`src/rtl/add_execution_unit.sv`:
```
// rtl/add_execution_unit.sv - multi-cycle 8-bit add/subtract unit with CDB request/grant broadcast
module add_execution_unit #(
    parameter int DATA_W    = 8,
    parameter int TAG_W     = 3,
    parameter int EX_CYCLES = 2
) (
    input  logic              clk,
    input  logic              rst,
    input  logic              AR_Status,
    input  logic [DATA_W-1:0] AR_Out_Operand1,
    input  logic [DATA_W-1:0] AR_Out_Operand2,
    input  logic [TAG_W-1:0]  AR_Tag,
    input  logic              AR_Op,
    output logic              ADD_Status,
    output logic              CDB_Req,
    input  logic              CDB_Grant,
    output logic              CDB_Valid,
    output logic [DATA_W-1:0] CDB_Data,
    output logic [TAG_W-1:0]  CDB_Tag,
    output logic              ADD_Ovf
);

    typedef enum logic [1:0] {IDLE, EXEC, WAIT_CDB} state_t;

    localparam logic [2:0] CNT_INIT = 3'(EX_CYCLES - 1);

    state_t              state_q, state_d;
    logic [2:0]          cnt_q, cnt_d;
    logic [DATA_W-1:0]   a_q, a_d, b_q, b_d, res_q, res_d;
    logic [TAG_W-1:0]    tag_q, tag_d;
    logic                op_q, op_d, ovf_q, ovf_d;

    logic                accept;
    logic                exec_done;
    logic [DATA_W-1:0]   alu_res;
    logic                alu_ovf;

    // Tag 0 means "no producer", so a dispatch carrying it is never a real instruction.
    assign accept    = (state_q == IDLE) && AR_Status && (AR_Tag != '0);
    assign exec_done = (state_q == EXEC) && (cnt_q == 3'd0);

    always_comb begin
        alu_res = op_q ? (a_q - b_q) : (a_q + b_q);
        // Overflow is only possible when the effective operand signs agree.
        if (op_q)
            alu_ovf = (a_q[DATA_W-1] ^ b_q[DATA_W-1]) & (alu_res[DATA_W-1] ^ a_q[DATA_W-1]);
        else
            alu_ovf = ~(a_q[DATA_W-1] ^ b_q[DATA_W-1]) & (alu_res[DATA_W-1] ^ a_q[DATA_W-1]);
    end

    always_ff @(posedge clk) begin
        if (rst) begin
            state_q <= IDLE;
            cnt_q   <= '0;
            a_q     <= '0;
            b_q     <= '0;
            op_q    <= 1'b0;
            tag_q   <= '0;
            res_q   <= '0;
            ovf_q   <= 1'b0;
        end else begin
            state_q <= state_d;
            cnt_q   <= cnt_d;
            a_q     <= a_d;
            b_q     <= b_d;
            op_q    <= op_d;
            tag_q   <= tag_d;
            res_q   <= res_d;
            ovf_q   <= ovf_d;
        end
    end

    always_comb begin
        state_d = state_q;
        case (state_q)
            IDLE:     if (accept) state_d = EXEC;
            EXEC:     if (exec_done) state_d = WAIT_CDB;
            WAIT_CDB: if (CDB_Grant) state_d = IDLE;
            default:  state_d = IDLE;
        endcase
    end

    always_comb begin
        cnt_d = cnt_q;
        a_d   = a_q;
        b_d   = b_q;
        op_d  = op_q;
        tag_d = tag_q;
        res_d = res_q;
        ovf_d = ovf_q;
        if (accept) begin
            cnt_d = CNT_INIT;
            a_d   = AR_Out_Operand1;
            b_d   = AR_Out_Operand2;
            op_d  = AR_Op;
            tag_d = AR_Tag;
        end
        if (state_q == EXEC && cnt_q != 3'd0)
            cnt_d = cnt_q - 3'd1;
        if (exec_done) begin
            res_d = alu_res;
            ovf_d = alu_ovf;
        end
    end

    // Bus outputs are zero unless broadcasting so several units can share a wired-OR CDB.
    always_comb begin
        ADD_Status = (state_q != IDLE);
        CDB_Req    = (state_q == WAIT_CDB);
        CDB_Valid  = CDB_Req & CDB_Grant;
        CDB_Data   = CDB_Valid ? res_q : '0;
        CDB_Tag    = CDB_Valid ? tag_q : '0;
        ADD_Ovf    = CDB_Valid & ovf_q;
    end

endmodule
```
`config.mk`:
```
export PLATFORM = ihp-sg13g2
export DESIGN_NAME = add_execution_unit
export DESIGN_NICKNAME = d
export VERILOG_FILES = /design/src/rtl/add_execution_unit.sv
export SDC_FILE = /design/constraint.sdc
export NUM_CORES = 1
export LEC_CHECK = 0
export ABC_AREA = 1
export BUFFER_PORTS_ARGS = -buffer_cell sg13g2_buf_2
export CORE_MARGIN = 20
export CORE_UTILIZATION = 43
export DETAILED_ROUTE_END_ITERATION = 7
export PLACE_DENSITY = 0.65
export SLEW_MARGIN = 25
export SYNTH_ARGS = -nofsm -noshare
export SYNTH_HDL_FRONTEND = slang
export SYNTH_SLANG_ARGS = --single-unit
```
`constraint.sdc`:
```
create_clock -name clk -period 3.4 [get_ports clk]
set_clock_uncertainty 0.2 [all_clocks]
set_input_delay 0.68 -clock clk [delete_from_list [all_inputs] [get_ports clk]]
set_output_delay 0.68 -clock clk [all_outputs]
set_load 0.005 [all_outputs]
```
==> flow_summary.rst, run 1 <==
.. list-table::
   :header-rows: 1

   * - Metric
     - Value
   * - Run status
     - finished clean
   * - Number of buffers inserted by post-CTS setup repair
     - 0
   * - Cts-stage hold buffer count
     - 0
   * - Number of stages on the worst setup path
     - 5
   * - Routed wire per std cell
     - approximately 18 um
   * - Clock Tree Buf Depth
     - 2
   * - Initial Util
     - 0.4597
   * - Sequential cell area fraction in the yosys report
     - 0.4933
   * - Combined global-route utilization of all metal layers
     - 0.05297
   * - Critical Path Sink
     - CDB_Data[4]
   * - Cell count after placement
     - 300
   * - Largest family of logic cells by synthesized area
     - compound AO/OA/AOI/OAI gates
   * - Worst setup path class
     - in2out
   * - Part of the total power dissipated in combinational logic
     - 0.196
   * - Slowest stage delay, CP
     - 0.18 ns
   * - Number of ports placed on the die boundary
     - 39
   * - Final antenna diode count
     - 0
   * - Final hold violation count
     - 0
   * - Reg clk slew, reported paths
     - 0.04 ns
   * - Netlist area before placement
     - ~0.0034 sq mm
   * - Pins over their fanout limit
     - 0
   * - Antenna violations before repair
     - 0
   * - Drt total wl
     - 5.611 mm
   * - Register-to-Register Path Depth
     - 18
   * - Global placer's final weighted congestion
     - 0.4771
   * - Start of the worst register-to-register path
     - op_q$_SDFFE_PP0P_
   * - Slew margin rel.
     - 0.9199
   * - Reported net switching power
     - about 0.22 mW
   * - Die outline area
     - 0.01654 sq mm
   * - Antenna Violating Nets Remaining
     - 0
   * - Max-cap violations
     - 0
   * - Total length of routed Metal4 wires
     - 64 um
   * - Tightest Hold Check Type
     - reg2reg
   * - Via count of the routed design
     - 1535
   * - Complex-gate fraction of the synthesized area
     - 0.1832
   * - Cell taking the most area after synthesis
     - sg13g2_dfrbpq_1
   * - Std-Cell Rows
     - 22
   * - Pre-CTS setup slack
     - between 1 and 1.5 ns
   * - Mux contribution to synthesized area
     - 0
   * - Crit Reg-Reg Endpoint
     - ovf_q$_SDFFE_PP0P_
   * - Number of setup violations in the final report
     - 0
   * - Proportion of power drawn by flip-flops and latches
     - 0.603
   * - Static power due to leakage
     - 212.2 nW
   * - Clock period minus worst slack
     - 2.103 ns
   * - RSZ-0062 raised after global routing
     - no
   * - Global-route wire length before repair
     - 9.396 mm
   * - Via count normalized by instance count
     - 4.873
   * - Share of total power consumed by net switching
     - 0.2222
   * - Clock network latency to the later pin of the worst-skew pair
     - ~0.23 ns
   * - Clk network pwr share
     - 0.202
   * - Crit path max-delay cell type
     - sg13g2_buf_1
   * - Die boundary width
     - between 100 and 150 um
   * - Startpoint Class
     - input pin
   * - Post-synthesis register bit count
     - 34
   * - Launch point of the worst hold path
     - tag_q[0]$_SDFFE_PP0P_
   * - Buffer cell driving the clock tree root
     - sg13g2_buf_4
   * - XOR/XNOR share of the synthesized area
     - 0.08168
   * - Final core occ
     - 0.5645
   * - Most used flip-flop cell after synthesis
     - sg13g2_dfrbpq_1
   * - Slew at the pin closest to its max-slew limit
     - 0.2009 ns
   * - Data arrival time of the critical path
     - approximately 1.2 ns
   * - Simple-Gate Fraction of Synth Area
     - 0.1703
   * - F_max
     - 0.4755 GHz
   * - Number of buffers inserted by port buffering
     - 38
   * - Post-synthesis cell count
     - roughly 230
   * - Sum of net half-perimeters after detailed placement
     - roughly 4.5 mm
   * - Post-synthesis average cell area
     - around 15 sq um
   * - # DRC
     - 0
   * - Critical path peak fanout
     - 8
   * - Synthesis-to-finish area growth
     - 22.78%
   * - Proportion of netlist area held by the largest area contributor
     - 0.4933
   * - Power density over the cells
     - 240.6 mW/mm^2
   * - Endpoint class of the critical path
     - output pin
   * - Post-route fraction of the period consumed by the critical path
     - 0.6186
   * - Number of DRC markers in iteration 0
     - 21
   * - H-Tree Level Count
     - 3
   * - Data required time of the worst path
     - 2.52 ns
   * - Number of unique standard cell types used by synthesis
     - 22
   * - Most used cell along the critical path
     - sg13g2_buf_2
   * - Congestion Overflow GR
     - 0
   * - Post-route Metal2 wirelength
     - just under 3 mm
   * - Router iterations before antenna repair
     - 4
   * - Clock sink count
     - 34
   * - Cells taking the most area after synthesis
     - sg13g2_dfrbpq_1, sg13g2_a21oi_1, sg13g2_o21ai_1
   * - Peak supply drop
     - 2247 uV
   * - Min setup slack post-route
     - 1.297 ns
   * - Synthesis Warnings
     - 1
   * - DR WL Metal3
     - 2.612 mm
   * - Vias in the first global route
     - 1689
   * - Net count, final
     - about 340
   * - Most frequent cells after synthesis
     - sg13g2_a21oi_1, sg13g2_dfrbpq_1, sg13g2_o21ai_1
   * - Pin count of the biggest net entering global routing
     - 9
   * - Core box area
     - around 0.0073 sq mm
   * - Category of cells accounting for the largest share of critical-path delay
     - buffers and inverters
   * - WP buf/inv
     - 3
   * - Register-to-register path setup slack
     - between 1.5 and 2 ns
   * - TritonCTS clock tree
     - done
   * - Cell internal pwr
     - around 0.78 mW
   * - Tap cell count
     - 0
   * - Max-slew violation count
     - 0
   * - Critical Path Start
     - CDB_Grant
   * - Die Y-Extent
     - 128.6 um
   * - Non-filler instance count after layout
     - between 300 and 400
   * - Cell breakdown of the critical path
     - buf_2 > nand2_1 > buf_1 > nor2b_1 > buf_2
   * - Count of cells resized by post-cts repair
     - 0
   * - Sum of negative setup slack
     - 0 ns
   * - Ratio of cells with drive above 1 in the final layout
     - 0.1937
   * - Clock buffers created by TritonCTS
     - 9
-- registers in the layout, summed over array words and instances (netlist names) --
signal   flops
a_q          8
b_q          8
res_q        8
cnt_q        3
tag_q        3
state_q      2
op_q         1
ovf_q        1
-- through the flow --
stage	instance area (sq um)	power, mW	hold slack [ns]
2_1_floorplan	3616	0.7614	0.06866
3_3_place_gp	3983	0.8004	0.08352
3_5_place_dp	3983	0.8038	0.08216
4_1_cts	4146	1.006	0.09423
5_1_grt	4146	1.052	0.1082
6_report	4146	0.9975	0.09094
-- how the worst min path moves through the flow --
stage,endpoint,slack (ns),depth (start not counted)
6_report,tag_q[0]$_SDFFE_PP0P_,0.09,2
5_1_grt,cnt_q[2]$_SDFFE_PP0P_,0.11,2
4_1_cts,tag_q[0]$_SDFFE_PP0P_,0.09,2
3_5_place_dp,tag_q[0]$_SDFFE_PP0P_,0.08,2
3_3_place_gp,cnt_q[2]$_SDFFE_PP0P_,0.08,2
2_1_floorplan,cnt_q[2]$_SDFFE_PP0P_,0.07,2
-- cells in the final DEF, fill, tap and decap left out --
cell              n
sg13g2_or3_1      1
sg13g2_inv_4      1
sg13g2_xnor2_1   18
sg13g2_nand2_1   14
sg13g2_a21oi_1   34
sg13g2_a21o_1     1
sg13g2_tiehi     34
sg13g2_o21ai_1   30
sg13g2_nand2_2   10
sg13g2_nor3_1     3
sg13g2_nand3_1    5
sg13g2_nor2_2     1
sg13g2_a21oi_2    1
sg13g2_inv_1     35
sg13g2_nor2_1    14
sg13g2_nor2b_2    1
sg13g2_nor2b_1   12
sg13g2_buf_2     38
sg13g2_a22oi_1    1
sg13g2_buf_1     12
sg13g2_nand2b_1   5
sg13g2_dfrbpq_1  34
sg13g2_xor2_1     1
sg13g2_buf_4      9
-- power by group through the flow --
| stage | combinational (mW) | sequential (mW) | clock (mW) |
|---|---|---|---|
| floorplan | 0.158 | 0.604 | 0 |
| global placement | 0.193 | 0.607 | 0 |
| detailed placement | 0.196 | 0.608 | 0 |
| CTS | 0.197 | 0.602 | 0.208 |
| global route | 0.224 | 0.604 | 0.224 |
| finish | 0.195 | 0.601 | 0.201 |
-- kinds of logic after synthesis --
group                     Yosys count
and+or+nand+nor                    66
DFF                                34
buffers and inverters              39
other                               1
AOI/OAI and AO/OA                  67
xor gates and xnor gates           19
-- final cells by class --
| class | count | area, sq um |
|---|---|---|
| fill | 446 | 3199 |
| sequential | 34 | 1666 |
| clock buffer | 9 | 130.6 |
| inverter | 30 | 168.7 |
| multi-input combinational | 152 | 1470 |
| clock inverter | 6 | 32.66 |
| tie | 34 | 246.8 |
| timing repair buffer | 50 | 431.8 |
-- metal layers --
metal | share of wire | global-route usage
Metal5 | 0 | 0
Metal3 | 0.47 | 0.08668
Metal4 | 0.011 | 0
Metal2 | 0.52 | 0.1302
-- worst min-delay path, delay by kind of cell, from the launching register on --
family / cells / cell delay, ns
AOI/OAI and AO/OA: 1 / 0.05
buffers and inverters: 1 / 0.04
DFF: 1 / 0.17
No activity file was read; power rests on OpenSTA's default activity.
==> inputs of run 2 (changes only) <==
==> constraint.sdc (replaced) <==
create_clock -name clk -period 2.2 [get_ports clk]
set_clock_uncertainty 0.2 [all_clocks]
set_input_delay 0.44 -clock clk [delete_from_list [all_inputs] [get_ports clk]]
set_output_delay 0.44 -clock clk [all_outputs]
set_load 0.005 [all_outputs]
==> run 2 against run 1 <==
Clock power up 53%. Power up 54%. First-iteration DRC count rose to 2.7 times the previous value. Design area up 0.53%. Non-clock buffer count up 2. Die area unchanged. Register-to-register slack worse by 1.1 ns. Sequential power up 55%. Highest routed layer unchanged.
==> flow_summary.rst, run 2 (synthesized netlist as in run 1, its figures left out) <==
.. list-table::
   :header-rows: 1

   * - Metric
     - Value
   * - Endpoint class of the critical path
     - flip-flop (was output pin)
   * - Number of buffers inserted by port buffering
     - 38 (unchanged)
   * - Core box area
     - 0.007345 sq mm (unchanged)
   * - Die boundary width
     - 128.6 um (unchanged)
   * - Leading cell type in the layout, fill and taps excluded
     - sg13g2_buf_2 (unchanged)
   * - Antenna violations before repair
     - 0 (unchanged)
   * - Congestion Overflow GR
     - 0 (unchanged)
   * - # DRC
     - 0 (unchanged)
   * - Slew margin rel.
     - 0.9287 (was 0.9199)
   * - DR WL Metal3
     - 2.629 mm (was 2.612 mm)
   * - Max-slew violation count
     - 0 (unchanged)
   * - Count of cells resized by post-cts repair
     - 0 (unchanged)
   * - Clock Tree Buf Depth
     - 2 (unchanged)
   * - Post-route Metal2 wirelength
     - 2.923 mm (was 2.935 mm)
   * - Global-route wire length before repair
     - 9.230 mm (was 9.396 mm)
   * - Die outline area
     - 0.01654 sq mm (unchanged)
   * - Sum of net half-perimeters after detailed placement
     - 4.566 mm (was 4.522 mm)
   * - F_max
     - 0.5731 GHz
   * - Cell count after placement
     - 302 (was 300)
   * - Via count of the routed design
     - 1550 (was 1535)
   * - Clock period minus worst slack
     - 1.745 ns
   * - Worst hold margin
     - 0.09027 ns (was 0.09094 ns)
   * - Final core occ
     - 0.5674 (was 0.5645)
   * - Pin count of the biggest net entering global routing
     - 9 (unchanged)
   * - Number of ports placed on the die boundary
     - 39 (unchanged)
   * - Clock network latency to the later pin of the worst-skew pair
     - 0.23 ns (about the same)
   * - Drt total wl
     - 5.567 mm (was 5.611 mm)
   * - Net count, final
     - 337 (was 335)
   * - Data required time of the worst path
     - 2.11 ns (was 2.52 ns)
   * - Startpoint Class
     - flip-flop (was input pin)
   * - Antenna Violating Nets Remaining
     - 0 (unchanged)
   * - Slew at the pin closest to its max-slew limit
     - 0.1788 ns (was 0.2009 ns)
   * - Routed wire per std cell
     - 17.56 um (was 17.81 um)
   * - Via count normalized by instance count
     - 4.890 (was 4.873)
   * - Final antenna diode count
     - 0 (unchanged)
   * - H-Tree Level Count
     - 3 (unchanged)
   * - Tightest Hold Check Type
     - reg2reg (unchanged)
   * - Total length of routed Metal4 wires
     - 14 um (was 64 um)
   * - Run status
     - finished clean (unchanged)
   * - Critical path peak fanout
     - 6 (was 8)
   * - Peak supply drop
     - 4785 uV (was 2247 uV)
   * - Number of buffers inserted by post-CTS setup repair
     - 0 (unchanged)
   * - Count of fill cells added during filler insertion
     - 441 (was 446)
   * - Number of setup violations in the final report
     - 0 (unchanged)
   * - Post-route fraction of the period consumed by the critical path
     - 0.7931
   * - Clock buffers created by TritonCTS
     - 9 (unchanged)
   * - Commonest non-fill, non-tap cells in the layout
     - sg13g2_buf_2, sg13g2_inv_1, sg13g2_a21oi_1, sg13g2_dfrbpq_1, sg13g2_tiehi (unchanged)
   * - Vias in the first global route
     - 1658 (was 1689)
   * - Clock sink count
     - 34 (unchanged)
   * - Worst setup path class
     - reg2reg (was in2out)
   * - Cts-stage hold buffer count
     - 0 (unchanged)
   * - Router iterations before antenna repair
     - 4 (unchanged)
   * - Largest registers
     - a_q (8), b_q (8), res_q (8) (unchanged)
   * - Max-cap violations
     - 0 (unchanged)
   * - Number of DRC markers in iteration 0
     - 57 (was 21)
   * - RSZ-0062 raised after global routing
     - no (unchanged)
   * - Non-filler instance count after layout
     - 317 (was 315)
   * - Die Y-Extent
     - 128.6 um (unchanged)
   * - Pins over their fanout limit
     - 0 (unchanged)
   * - Final hold violation count
     - 0 (unchanged)
   * - Global placer's final weighted congestion
     - 0.4785 (was 0.4771)
   * - Area of combinational cells with multiple inputs
     - 0.001470 sq mm (unchanged)
   * - Data arrival time of the critical path
     - 1.65 ns (was 1.22 ns)
   * - Register area
     - 0.001666 sq mm (unchanged)
   * - Power density over the cells
     - 369.0 mW/mm^2 (was 240.6 mW/mm^2)
   * - Reg clk slew, reported paths
     - 0.04 ns (about the same)
   * - Ratio of cells with drive above 1 in the final layout
     - 0.1956 (was 0.1937)
   * - Combined global-route utilization of all metal layers
     - 0.05222 (was 0.05297)
   * - Initial Util
     - 0.4597 (unchanged)
   * - Synthesis-to-finish area growth
     - 23.43% (was 22.78%)
   * - Static power due to leakage
     - 211.1 nW (was 212.2 nW)
   * - Std-Cell Rows
     - 22 (unchanged)
   * - Buffer cell driving the clock tree root
     - sg13g2_buf_4 (unchanged)
   * - Tap cell count
     - 0 (unchanged)
   * - TritonCTS clock tree
     - done (unchanged)
   * - Sum of negative setup slack
     - 0 ns (unchanged)
## run 2: worst paths after layout
check / from / to / slack [ns] / cells past startpoint
max: op_q$_SDFFE_PP0P_ / ovf_q$_SDFFE_PP0P_ / 0.46 / 20
min: tag_q[0]$_SDFFE_PP0P_ / tag_q[0]$_SDFFE_PP0P_ / 0.09 / 2
max reg2reg: op_q$_SDFFE_PP0P_ / ovf_q$_SDFFE_PP0P_ / 0.46 / 20
min reg2reg: tag_q[0]$_SDFFE_PP0P_ / tag_q[0]$_SDFFE_PP0P_ / 0.09 / 2
## run 2: power by group
part | internal (mW) | switching (mW) | total (mW)
logic | 0.137 | 0.165 | 0.302
clock network | 0.158 | 0.149 | 0.307
registers | 0.907 | 0.0230 | 0.930
total | 1.20 | 0.337 | 1.54
## run 2: final cells by class
class / instances / area share
flip-flops and latches: 34 / 0.3997
multi-input cells: 152 / 0.3526
repair buffers: 52 / 0.1088
tie cells: 34 / 0.05921
inverters: 30 / 0.04049
clock buffers: 9 / 0.03135
clock inverters: 6 / 0.007836
## run 2: per-stage QoR
stage	power, mW	cell area (sq um)	setup WS, ns
after floorplan	1.177	3616	0.5660
after global placement	1.239	4004	0.5021
after detailed placement	1.244	4004	0.4520
after CTS	1.553	4168	0.4383
after global routing	1.618	4168	0.3011
final	1.538	4168	0.4552
## run 2: metal layers
layer / vias up / GRT usage / share of wire
Metal3: 6 / 0.08580 / 0.47
Metal4: 0 / 0 / 0.0025
Metal1: 897 / - / -
Metal2: 647 / 0.1279 / 0.53
Metal5: - / 0 / 0
## run 2: critical path: stages, from the launching register on
cell and delay [ns]:
sg13g2_dfrbpq_1 0.24, sg13g2_inv_4 0.05, sg13g2_nor2b_2 0.11, sg13g2_nand2_1 0.08, sg13g2_a21oi_2 0.08, sg13g2_o21ai_1 0.09
sg13g2_nand2_1 0.06, sg13g2_nand2_2 0.06, sg13g2_nand2_2 0.04, sg13g2_nand2_2 0.06, sg13g2_nand2_2 0.04, sg13g2_nand2_2 0.06
sg13g2_nand2_2 0.04, sg13g2_nand2_2 0.06, sg13g2_nand2_2 0.04, sg13g2_nand2_1 0.06, sg13g2_nand2_2 0.04, sg13g2_nand2_2 0.05
sg13g2_nand2_1 0.04, sg13g2_nand3_1 0.07, sg13g2_a21oi_1 0.06
==> inputs of run 3 (changes only) <==
==> constraint.sdc (replaced) <==
create_clock -name clk -period 1.76 [get_ports clk]
set_clock_uncertainty 0.2 [all_clocks]
set_input_delay 0.352 -clock clk [delete_from_list [all_inputs] [get_ports clk]]
set_output_delay 0.352 -clock clk [all_outputs]
set_load 0.005 [all_outputs]
==> run 3 against run 2 <==
Clock-buffer cell count did not move. Fmax rose by 2.0%. Hold slack improved by 0.00053 ns. Wire length rose by 2.8%. Largest cell class unchanged. Critical path depth fell by 1. Highest routed layer unchanged.
==> flow_summary.rst, run 3 (synthesized netlist as in run 1, its figures left out) <==
.. list-table::
   :header-rows: 1

   * - Metric
     - Value
   * - Antenna Violating Nets Remaining
     - 0 (unchanged)
   * - Run status
     - finished clean (unchanged)
   * - Number of DRC markers in iteration 0
     - 40 (was 57)
   * - Slew margin rel.
     - 0.9222 (was 0.9287)
   * - Peak supply drop
     - 12180 uV (was 4785 uV)
   * - H-Tree Level Count
     - 3 (unchanged)
   * - Drt total wl
     - 5.722 mm (was 5.567 mm)
   * - Pre-CTS setup slack
     - 0.003180 ns (was 0.4520 ns)
   * - Sum of net half-perimeters after detailed placement
     - 4.555 mm (was 4.566 mm)
   * - Buffer cell driving the clock tree root
     - sg13g2_buf_4 (unchanged)
   * - Start of the worst register-to-register path
     - b_q[1]$_SDFFE_PP0P_ (was op_q$_SDFFE_PP0P_)
   * - Reg clk slew, reported paths
     - 0.04 ns (about the same)
   * - Global placer's final weighted congestion
     - 0.4810 (was 0.4785)
   * - Router iterations before antenna repair
     - 4 (unchanged)
   * - Number of ports placed on the die boundary
     - 39 (unchanged)
   * - Critical Path Start
     - b_q[1]$_SDFFE_PP0P_ (was op_q$_SDFFE_PP0P_)
   * - Non-filler instance count after layout
     - 323 (was 317)
   * - Vias in the first global route
     - 1570 (was 1658)
   * - Routed wire per std cell
     - 17.72 um (was 17.56 um)
   * - Die outline area
     - 0.01654 sq mm (unchanged)
   * - Largest registers
     - a_q (8), b_q (8), res_q (8) (unchanged)
   * - TritonCTS clock tree
     - done (unchanged)
   * - Register-to-Register Path Depth
     - 19 (was 20)
   * - Global-route wire length before repair
     - 9.079 mm (was 9.230 mm)
   * - Number of buffers inserted by port buffering
     - 38 (unchanged)
   * - Clock buffers created by TritonCTS
     - 9 (unchanged)
   * - Initial Util
     - 0.4597 (unchanged)
   * - Via count of the routed design
     - 1560 (was 1550)
   * - Number of cells on the worst hold path
     - 2 (unchanged)
   * - Clock Tree Buf Depth
     - 2 (unchanged)
   * - Core box area
     - 0.007345 sq mm (unchanged)
   * - Clock sink count
     - 34 (unchanged)
   * - Endpoint class of the critical path
     - flip-flop (unchanged)
   * - Final antenna diode count
     - 0 (unchanged)
   * - Ratio of cells with drive above 1 in the final layout
     - 0.2043 (was 0.1956)
   * - Combined global-route utilization of all metal layers
     - 0.05178 (was 0.05222)
   * - Die Y-Extent
     - 128.6 um (unchanged)
   * - Min setup slack post-route
     - 0.04899 ns (was 0.4552 ns)
   * - Pins over their fanout limit
     - 0 (unchanged)
   * - Leading cell type in the layout, fill and taps excluded
     - sg13g2_buf_2 (unchanged)
   * - Synthesis-to-finish area growth
     - 24.88% (was 23.43%)
   * - # DRC
     - 0 (unchanged)
   * - Std-Cell Rows
     - 22 (unchanged)
   * - Pin count of the biggest net entering global routing
     - 9 (unchanged)
   * - Clock period minus worst slack
     - 1.711 ns (was 1.745 ns)
   * - Critical path peak fanout
     - 4 (was 6)
   * - Data required time of the worst path
     - 1.66 ns (was 2.11 ns)
   * - Number of setup violations in the final report
     - 0 (unchanged)
   * - Startpoint Class
     - flip-flop (unchanged)
   * - Slew at the pin closest to its max-slew limit
     - 0.1951 ns (was 0.1788 ns)
   * - Commonest non-fill, non-tap cells in the layout
     - sg13g2_buf_2, sg13g2_inv_1, sg13g2_a21oi_1, sg13g2_tiehi, sg13g2_dfrbpq_1 (was sg13g2_buf_2, sg13g2_inv_1, sg13g2_a21oi_1, sg13g2_dfrbpq_1, sg13g2_tiehi)
   * - Area of combinational cells with multiple inputs
     - 0.001477 sq mm (was 0.001470 sq mm)
   * - Post-route fraction of the period consumed by the critical path
     - 0.9722 (was 0.7931)
   * - Antenna violations before repair
     - 0 (unchanged)
   * - Tightest Hold Check Type
     - reg2reg (unchanged)
   * - Final hold violation count
     - 0 (unchanged)
   * - Cell count after placement
     - 302 (unchanged)
   * - F_max
     - 0.5845 GHz (was 0.5731 GHz)
   * - Congestion Overflow GR
     - 0 (unchanged)
   * - Max-slew violation count
     - 0 (unchanged)
   * - Worst setup path class
     - reg2reg (unchanged)
   * - Max-cap violations
     - 0 (unchanged)
   * - Count of fill cells added during filler insertion
     - 418 (was 441)
   * - Total power draw
     - 1.944 mW (was 1.538 mW)
   * - Die boundary width
     - 128.6 um (unchanged)
   * - Final core occ
     - 0.5741 (was 0.5674)
   * - RSZ-0062 raised after global routing
     - yes (was no)
   * - Tap cell count
     - 0 (unchanged)
   * - Data arrival time of the critical path
     - 1.61 ns (was 1.65 ns)
   * - Static power due to leakage
     - 213.5 nW (was 211.1 nW)
   * - Register area
     - 0.001671 sq mm (was 0.001666 sq mm)
   * - Net count, final
     - 343 (was 337)
   * - Launch point of the worst hold path
     - tag_q[1]$_SDFFE_PP0P_ (was tag_q[0]$_SDFFE_PP0P_)
   * - Power density over the cells
     - 461.1 mW/mm^2 (was 369.0 mW/mm^2)
   * - Via count normalized by instance count
     - 4.830 (was 4.890)
   * - Clock network latency to the later pin of the worst-skew pair
     - 0.23 ns (about the same)
## run 3: layout make-up
cell class	count	share of cell area
tie cells	34	0.05852
inverters	30	0.04002
repair buffers	58	0.1162
multi-input cells	152	0.3503
clock buffers	9	0.03098
clock inverters	6	0.007745
flip-flops and latches	34	0.3963
## run 3: timing repair
item	CTS	global route
pin swaps	1	5
setup buffers	1	5
resized for setup	0	5
hold buffers	0	0
gates cloned	0	0
setup endpoints to repair	1	6
## run 3: stage by stage
step	cell area, sq um	hold WS, ns	setup TNS [ns]
4_1_cts	4168	0.09793	0
3_3_place_gp	3997	0.08117	0
5_1_grt	4217	0.09338	-0.1832
3_5_place_dp	3997	0.08645	0
6_report	4217	0.09080	0
2_1_floorplan	3616	0.06866	0
## run 3: path summary, 6_finish.rpt
path | slack, ns | endpoint
min reg2reg | 0.09 | tag_q[1]$_SDFFE_PP0P_
max reg2reg | 0.05 | ovf_q$_SDFFE_PP0P_
max | 0.05 | ovf_q$_SDFFE_PP0P_
min | 0.09 | tag_q[1]$_SDFFE_PP0P_
## run 3: worst max-delay path, cell delays in order, from the launching register on
cell and delay (ns):
sg13g2_dfrbpq_2 0.20, sg13g2_nor2_2 0.09, sg13g2_nor2b_2 0.06, sg13g2_xnor2_1 0.12, sg13g2_xnor2_1 0.13, sg13g2_nand2_1 0.07
sg13g2_nand2_2 0.06, sg13g2_nand2_2 0.04, sg13g2_nand2_2 0.06, sg13g2_nand2_2 0.04, sg13g2_nand2_2 0.06, sg13g2_nand2_2 0.04
sg13g2_nand2_2 0.06, sg13g2_nand2_2 0.04, sg13g2_nand2_1 0.06, sg13g2_nand2_2 0.05, sg13g2_nand2_2 0.06, sg13g2_nand2_1 0.04
sg13g2_nand3_1 0.07, sg13g2_a21oi_1 0.07
## run 3: where the power goes
part | internal [mW] | total (mW) | switching (mW)
Combinational | 0.181 | 0.398 | 0.217
Clock | 0.197 | 0.383 | 0.186
Sequential | 1.14 | 1.16 | 0.0274
Total | 1.51 | 1.94 | 0.431
## run 3: routing by layer
metal   wire length, um  track usage  part of all wire
Metal2             3122       0.1221              0.55
Metal3             2571      0.08866              0.45
Metal4               28            0            0.0049
Metal5                0            0                 0
